## src/rtl/lsb_queue.sv

```systemverilog
// In-order load/store buffer: CDB wake-up, commit-gated stores, flush recovery.
// Latency: a dispatched ready load drives mem_req one cycle after it reaches the head; its result appears the cycle after mem_ack.
// Backpressure: full stops dispatch unless a pop in the same cycle frees a slot; mem_* are held until mem_ack.
// Ports: disp_* dispatch in; cdb_* operand broadcast in; commit_* store release in;
//   flush mispredict recovery in; mem_* memory request out, mem_ack/mem_rdata in;
//   res_* result/store-ready pulse out to ROB; full out.
module lsb_queue #(
  parameter int DEPTH_LOG = 3,
  parameter int TAG_W     = 5,
  parameter int DATA_W    = 32
) (
  input  logic              clk,
  input  logic              rst,
  input  logic              disp_valid,
  input  logic [3:0]        disp_op,
  input  logic [TAG_W-1:0]  disp_q1,
  input  logic [TAG_W-1:0]  disp_q2,
  input  logic [DATA_W-1:0] disp_v1,
  input  logic [DATA_W-1:0] disp_v2,
  input  logic [DATA_W-1:0] disp_imm,
  input  logic [TAG_W-1:0]  disp_tag,
  output logic              full,
  input  logic              cdb_valid,
  input  logic [TAG_W-1:0]  cdb_tag,
  input  logic [DATA_W-1:0] cdb_data,
  input  logic              commit_valid,
  input  logic [TAG_W-1:0]  commit_tag,
  input  logic              flush,
  output logic              mem_req,
  output logic              mem_we,
  output logic [1:0]        mem_size,
  output logic [DATA_W-1:0] mem_addr,
  output logic [DATA_W-1:0] mem_wdata,
  input  logic              mem_ack,
  input  logic [DATA_W-1:0] mem_rdata,
  output logic              res_valid,
  output logic [TAG_W-1:0]  res_tag,
  output logic [DATA_W-1:0] res_data
);
  localparam int DEPTH = 1 << DEPTH_LOG;

  typedef enum logic [2:0] {S_IDLE, S_LD_WAIT, S_ST_COMMIT, S_ST_WAIT, S_DRAIN} state_t;

  state_t               state_q;
  logic [DEPTH_LOG-1:0] head_q, tail_q, head_d, tail_d;
  logic [DEPTH_LOG:0]   count_q, count_d;
  logic                 full_q;
  logic [DEPTH-1:0]     vld_q;
  logic [3:0]           op_q  [DEPTH];
  logic [TAG_W-1:0]     q1_q  [DEPTH];
  logic [TAG_W-1:0]     q2_q  [DEPTH];
  logic [TAG_W-1:0]     tag_q [DEPTH];
  logic [DATA_W-1:0]    v1_q  [DEPTH];
  logic [DATA_W-1:0]    v2_q  [DEPTH];
  logic [DATA_W-1:0]    imm_q [DEPTH];

  logic                 mem_req_q, mem_we_q, res_valid_q;
  logic [1:0]           mem_size_q;
  logic [DATA_W-1:0]    mem_addr_q, mem_wdata_q, res_data_q;
  logic [TAG_W-1:0]     res_tag_q;

  logic                 has_head, cdb_hit, commit_hit, pop, keep, accept;
  logic [DATA_W-1:0]    ld_ext;

  assign full      = full_q;
  assign mem_req   = mem_req_q;
  assign mem_we    = mem_we_q;
  assign mem_size  = mem_size_q;
  assign mem_addr  = mem_addr_q;
  assign mem_wdata = mem_wdata_q;
  assign res_valid = res_valid_q;
  assign res_tag   = res_tag_q;
  assign res_data  = res_data_q;

  assign has_head   = (count_q != '0);
  assign cdb_hit    = cdb_valid && (cdb_tag != '0);
  assign commit_hit = commit_valid && (commit_tag == tag_q[head_q]);
  // A load acked in the flush cycle is dropped without popping; the flush clears it.
  assign pop    = mem_ack && ((state_q == S_ST_WAIT) || (state_q == S_LD_WAIT && !flush));
  // Stores already released to memory survive a flush.
  assign keep   = flush && ((state_q == S_ST_WAIT) || (state_q == S_ST_COMMIT && commit_hit));
  // Pop frees a slot in the same cycle, so a full buffer can still accept.
  assign accept = disp_valid && !flush && (!full_q || pop);

  always_comb begin
    head_d  = head_q;
    tail_d  = tail_q;
    count_d = count_q;
    if (flush) begin
      tail_d  = keep ? head_q + 1'b1 : head_q;
      count_d = {{DEPTH_LOG{1'b0}}, keep};
    end
    if (accept) begin
      tail_d  = tail_q + 1'b1;
      count_d = count_d + 1'b1;
    end
    if (pop) begin
      head_d  = head_q + 1'b1;
      count_d = count_d - 1'b1;
    end
  end

  // Raw memory data extended by the head op (op[2] selects zero-extension).
  always_comb begin
    case (op_q[head_q][1:0])
      2'd0:    ld_ext = op_q[head_q][2] ? {{(DATA_W-8){1'b0}}, mem_rdata[7:0]}
                                        : {{(DATA_W-8){mem_rdata[7]}}, mem_rdata[7:0]};
      2'd1:    ld_ext = op_q[head_q][2] ? {{(DATA_W-16){1'b0}}, mem_rdata[15:0]}
                                        : {{(DATA_W-16){mem_rdata[15]}}, mem_rdata[15:0]};
      default: ld_ext = mem_rdata;
    endcase
  end

  always_ff @(posedge clk) begin
    if (rst) begin
      state_q     <= S_IDLE;
      head_q      <= '0;
      tail_q      <= '0;
      count_q     <= '0;
      full_q      <= 1'b0;
      vld_q       <= '0;
      mem_req_q   <= 1'b0;
      mem_we_q    <= 1'b0;
      mem_size_q  <= 2'd0;
      mem_addr_q  <= '0;
      mem_wdata_q <= '0;
      res_valid_q <= 1'b0;
      res_tag_q   <= '0;
      res_data_q  <= '0;
      for (int i = 0; i < DEPTH; i++) begin
        op_q[i] <= '0; q1_q[i] <= '0; q2_q[i] <= '0; tag_q[i] <= '0;
        v1_q[i] <= '0; v2_q[i] <= '0; imm_q[i] <= '0;
      end
    end else begin
      head_q      <= head_d;
      tail_q      <= tail_d;
      count_q     <= count_d;
      full_q      <= (count_d == (DEPTH_LOG+1)'(DEPTH));
      res_valid_q <= 1'b0;

      // CDB wake-up of waiting operands.
      for (int i = 0; i < DEPTH; i++) begin
        if (vld_q[i] && cdb_hit) begin
          if (q1_q[i] == cdb_tag) begin q1_q[i] <= '0; v1_q[i] <= cdb_data; end
          if (q2_q[i] == cdb_tag) begin q2_q[i] <= '0; v2_q[i] <= cdb_data; end
        end
      end
      if (flush) begin
        for (int i = 0; i < DEPTH; i++)
          if (!(keep && (DEPTH_LOG'(i) == head_q))) vld_q[i] <= 1'b0;
      end
      if (pop) vld_q[head_q] <= 1'b0;
      // Dispatch comes last so it wins when it reuses the slot being popped.
      if (accept) begin
        vld_q[tail_q] <= 1'b1;
        op_q[tail_q]  <= disp_op;
        tag_q[tail_q] <= disp_tag;
        imm_q[tail_q] <= disp_imm;
        if (cdb_hit && disp_q1 == cdb_tag) begin q1_q[tail_q] <= '0; v1_q[tail_q] <= cdb_data; end
        else begin q1_q[tail_q] <= disp_q1; v1_q[tail_q] <= disp_v1; end
        if (cdb_hit && disp_q2 == cdb_tag) begin q2_q[tail_q] <= '0; v2_q[tail_q] <= cdb_data; end
        else begin q2_q[tail_q] <= disp_q2; v2_q[tail_q] <= disp_v2; end
      end

      case (state_q)
        S_IDLE: begin
          if (!flush && has_head) begin
            if (!op_q[head_q][3]) begin
              if (q1_q[head_q] == '0) begin
                mem_req_q  <= 1'b1;
                mem_we_q   <= 1'b0;
                mem_size_q <= op_q[head_q][1:0];
                mem_addr_q <= v1_q[head_q] + imm_q[head_q];
                state_q    <= S_LD_WAIT;
              end
            end else if (q1_q[head_q] == '0 && q2_q[head_q] == '0) begin
              res_valid_q <= 1'b1;
              res_tag_q   <= tag_q[head_q];
              res_data_q  <= '0;
              state_q     <= S_ST_COMMIT;
            end
          end
        end
        S_LD_WAIT: begin
          if (mem_ack) begin
            mem_req_q <= 1'b0;
            if (!flush) begin
              res_valid_q <= 1'b1;
              res_tag_q   <= tag_q[head_q];
              res_data_q  <= ld_ext;
            end
            state_q <= S_IDLE;
          end else if (flush) begin
            state_q <= S_DRAIN;
          end
        end
        S_ST_COMMIT: begin
          if (commit_hit) begin
            mem_req_q   <= 1'b1;
            mem_we_q    <= 1'b1;
            mem_size_q  <= op_q[head_q][1:0];
            mem_addr_q  <= v1_q[head_q] + imm_q[head_q];
            mem_wdata_q <= v2_q[head_q];
            state_q     <= S_ST_WAIT;
          end else if (flush) begin
            state_q <= S_IDLE;
          end
        end
        S_ST_WAIT: begin
          if (mem_ack) begin
            mem_req_q <= 1'b0;
            mem_we_q  <= 1'b0;
            state_q   <= S_IDLE;
          end
        end
        S_DRAIN: begin
          if (mem_ack) begin
            mem_req_q <= 1'b0;
            state_q   <= S_IDLE;
          end
        end
        default: state_q <= S_IDLE;
      endcase
    end
  end
endmodule

```

## config.mk

```make
export PLATFORM = ihp-sg13g2
export DESIGN_NAME = lsb_queue
export DESIGN_NICKNAME = d
export VERILOG_FILES = /design/src/rtl/lsb_queue.sv
export SDC_FILE = /design/constraint.sdc
export NUM_CORES = 2
export LEC_CHECK = 0
export ABC_AREA = 1
export BUFFER_PORTS_ARGS = -buffer_cell sg13g2_buf_2
export CORE_MARGIN = 24
export CORE_UTILIZATION = 35
export DETAILED_ROUTE_END_ITERATION = 10
export HOLD_SLACK_MARGIN = 0.05
export MAX_ROUTING_LAYER = Metal4
export PLACE_DENSITY = 0.54
export SYNTH_ARGS = -nofsm -noshare
export SYNTH_HDL_FRONTEND = slang
export SYNTH_SLANG_ARGS = --single-unit
```

## constraint.sdc

```tcl
create_clock -name clk -period 3.4 [get_ports clk]
set_input_delay 0.34 -clock clk [delete_from_list [all_inputs] [get_ports clk]]
set_output_delay 0.34 -clock clk [all_outputs]
set_load 0.01 [all_outputs]
```

==> run metrics <==
top area cells in the synthesized netlist=dfrbpq_1 49%, o21ai_1 9.4%, nand2_1 9.0%; top cell type's share of synthesized area=49.2%; largest net degree at the start of global routing=17; arrival time worst endpoint=3.42 ns; hpwl dp=254,000 um; io pins=303; vias in the first global route=54,200; FF+latch count, synth=1,051; CP startpoint kind=flop; Worst Setup End Kind=flop; slowest stage cell, crit path=o21ai_1; peak supply drop=0.0212 V; Clk Latency, worst-skew pair=0.44 ns; max-fanout violation count=1; max_slew headroom=69.1%; Final Critical Period=3.11 ns; GRT Metal2 Usage=26.9%; Hold Crit Class=in -> reg; run status=finished, violations left; CTS tree=done; Synth area leader=dfrbpq_1; Max Transition Viols Final=0; pwr/cell area=279 nW/um^2; Worst Path Required=3.70 ns; Final Non-Filler Cells=8,950; Total GRT Usage=15.7%; Lkg Pwr=11,200 nW; crit share post-route=91.6%; most common cell after layout, fill and taps aside=nand2_1; Synth cell types=33; row cnt=143; CP max stage delay=0.27 ns; Mapped Area=105,000 sq um; DR vias/cell=6.15; CTS Buf Count=181; Cells after Synth=7,169; antenna violations before repair=2; YS warnings=1; Worst-path clk slew=0.02 ns; Setup Skew=0.0234 ns; diode count=0; share of cells above drive strength 1=8.16%; tap cells=0; core region area=295,000 sq um; die area=353,000 sq um; DR WL/cell=36.0 um; Finish-stage setup viols=0; post-route ant nets=0; setup TNS=0 ns; # DRC=0; DRT iter0 DRCs=3,905; total gr overflow=0; first-pass GRT wire length=454,000 um; Metal4 Track Usage GR=0.469%; Syn Area/Cell=14.6 sq um; Num Clock Sinks=1,051; first-pass detailed-route iteration total=5; Clock Path Buffers=4; Die Y=595 um; Max Cap Viol=0; final net count=9,143; Final Hold Vio Count=0; via count=55,000; input/output buffers=302; Most Crowded Layer GR=Metal2; critical path's most frequent cell=nand2_2; Root Buffer=buf_16; Slew @ Worst Pin=0.776 ns; most frequent cells in the layout=1,301 x nand2_1, 1,086 x o21ai_1, 1,051 x tiehi; CP Max Fanout=8; gpl congestion=0.634; Starting Density=35.4%; failing checks=max-fanout violations; Synth-to-Final Area Change=18.5%; core occupancy in the finished layout=42.0%; WL final=322,000 um; fmax=321 MHz; htree depth=5; Placed Cells=8,697; Seq/Total Area, Yosys=49.2%; Total Power=34.6 mW; Metal3 Use GR=19.0%; CP Class=reg -> reg; Die W=595 um
==> registers in the layout (all words and copies together), names as in the netlist, 4 cells and up, named ones only <==
signal     count
vld_q          8
imm_q        256
tag_q         40
mem_wdata     32
v2_q         256
res_data      32
mem_addr      32
v1_q         256
op_q          32
res_tag        5
q2_q          40
count_q        4
q1_q          40
==> synthesized netlist by cell type (all sizes together) <==
| cell | instances |
|---|---|
| nand2 | 1359 |
| o21ai | 1086 |
| dfrbpq | 1051 |
| nand3 | 823 |
| buf | 748 |
| a21oi | 594 |
| inv | 560 |
| nor2 | 344 |
| a22oi | 259 |
| nor2b | 63 |
| nand2b | 61 |
| xnor2 | 60 |
| xor2 | 58 |
| nor4 | 24 |
| and2 | 23 |
| nand4 | 22 |
| nor3 | 18 |
| a221oi | 11 |
| and3 | 2 |
| dlygate4sd2 | 1 |
| nand3b | 1 |
| tiehi | 1 |
==> metrics by stage <==
| stage | setup slack, ns | hold WS [ns] | instance area [sq um] |
|---|---|---|---|
| 2_1_floorplan | 0.648 | 0.265 | 112000 |
| 3_3_place_gp | 0.0295 | 0.275 | 114000 |
| 3_5_place_dp | -0.0429 | 0.279 | 114000 |
| 4_1_cts | 0.0334 | 0.0527 | 124000 |
| 5_1_grt | -0.0104 | 0.0579 | 124000 |
| 6_report | 0.286 | 0.191 | 124000 |
==> layer usage <==
metal	routed length [um]	vias to the layer above	part of all wire [%]
Metal1	-	27200	-
Metal4	17800	0	5.5
Metal3	147000	2027	46
Metal5	0	-	0
Metal2	157000	25900	49
==> cells by family after synthesis <==
group | count (synthesis) | share of synthesized area, %
and+or+nand+nor | 2740 | 21.1
AOI/OAI and AO/OA | 1950 | 17.5
buffers and inverters | 1309 | 10.5
DFF | 1051 | 49.2
xor gates and xnor gates | 118 | 1.64
other | 1 | 0.00694
==> critical path: cells and delay by family (launching register included) <==
kind | cells | cell delay [ns]
AOI/OAI and AO/OA | 5 | 0.54
buffers and inverters | 5 | 1.08
DFF | 1 | 0.23
and+or+nand+nor | 15 | 1.14
==> worst paths after layout <==
check	start	to	slack, ns	cells after the start
hold reg to reg	mem_size[1]$_SDFFE_PP0P_	mem_size[1]$_SDFFE_PP0P_	0.29	2
hold / removal	cdb_data[18]	v2_q[5][18]$_DFFE_PP_	0.19	3
setup reg to reg	flop	mem_addr[30]$_SDFFE_PP0P_	0.29	25
setup / recovery	flop	mem_addr[30]$_SDFFE_PP0P_	0.29	25
==> area by class of cell <==
| type | instances | area, sq um |
|---|---|---|
| tie | 1051 | 7630 |
| sequential | 1051 | 51500 |
| multi-input combinational | 4808 | 42100 |
| fill | 18600 | 171000 |
| clock buffer | 186 | 8440 |
| inverter | 560 | 3090 |
| timing repair buffer | 1294 | 11100 |
==> where the power goes <==
| part | switching, mW | internal [mW] |
|---|---|---|
| clock network | 4.19 | 7.97 |
| registers | 0.226 | 17.6 |
| logic | 3.16 | 1.45 |
| total | 7.57 | 27.0 |
==> repair_timing <==
| action | CTS | global route |
|---|---|---|
| endpoints found under the setup margin | 8 | 385 |
| gates resized for setup | 1 | 39 |
| hold buffers | 56 | 0 |
| pin swaps | 0 | 7 |
| endpoints found under the hold margin | 136 | 0 |
| gates cloned | 0 | 0 |
| setup buffers | 0 | 11 |
(Power assumes the default switching activity.)
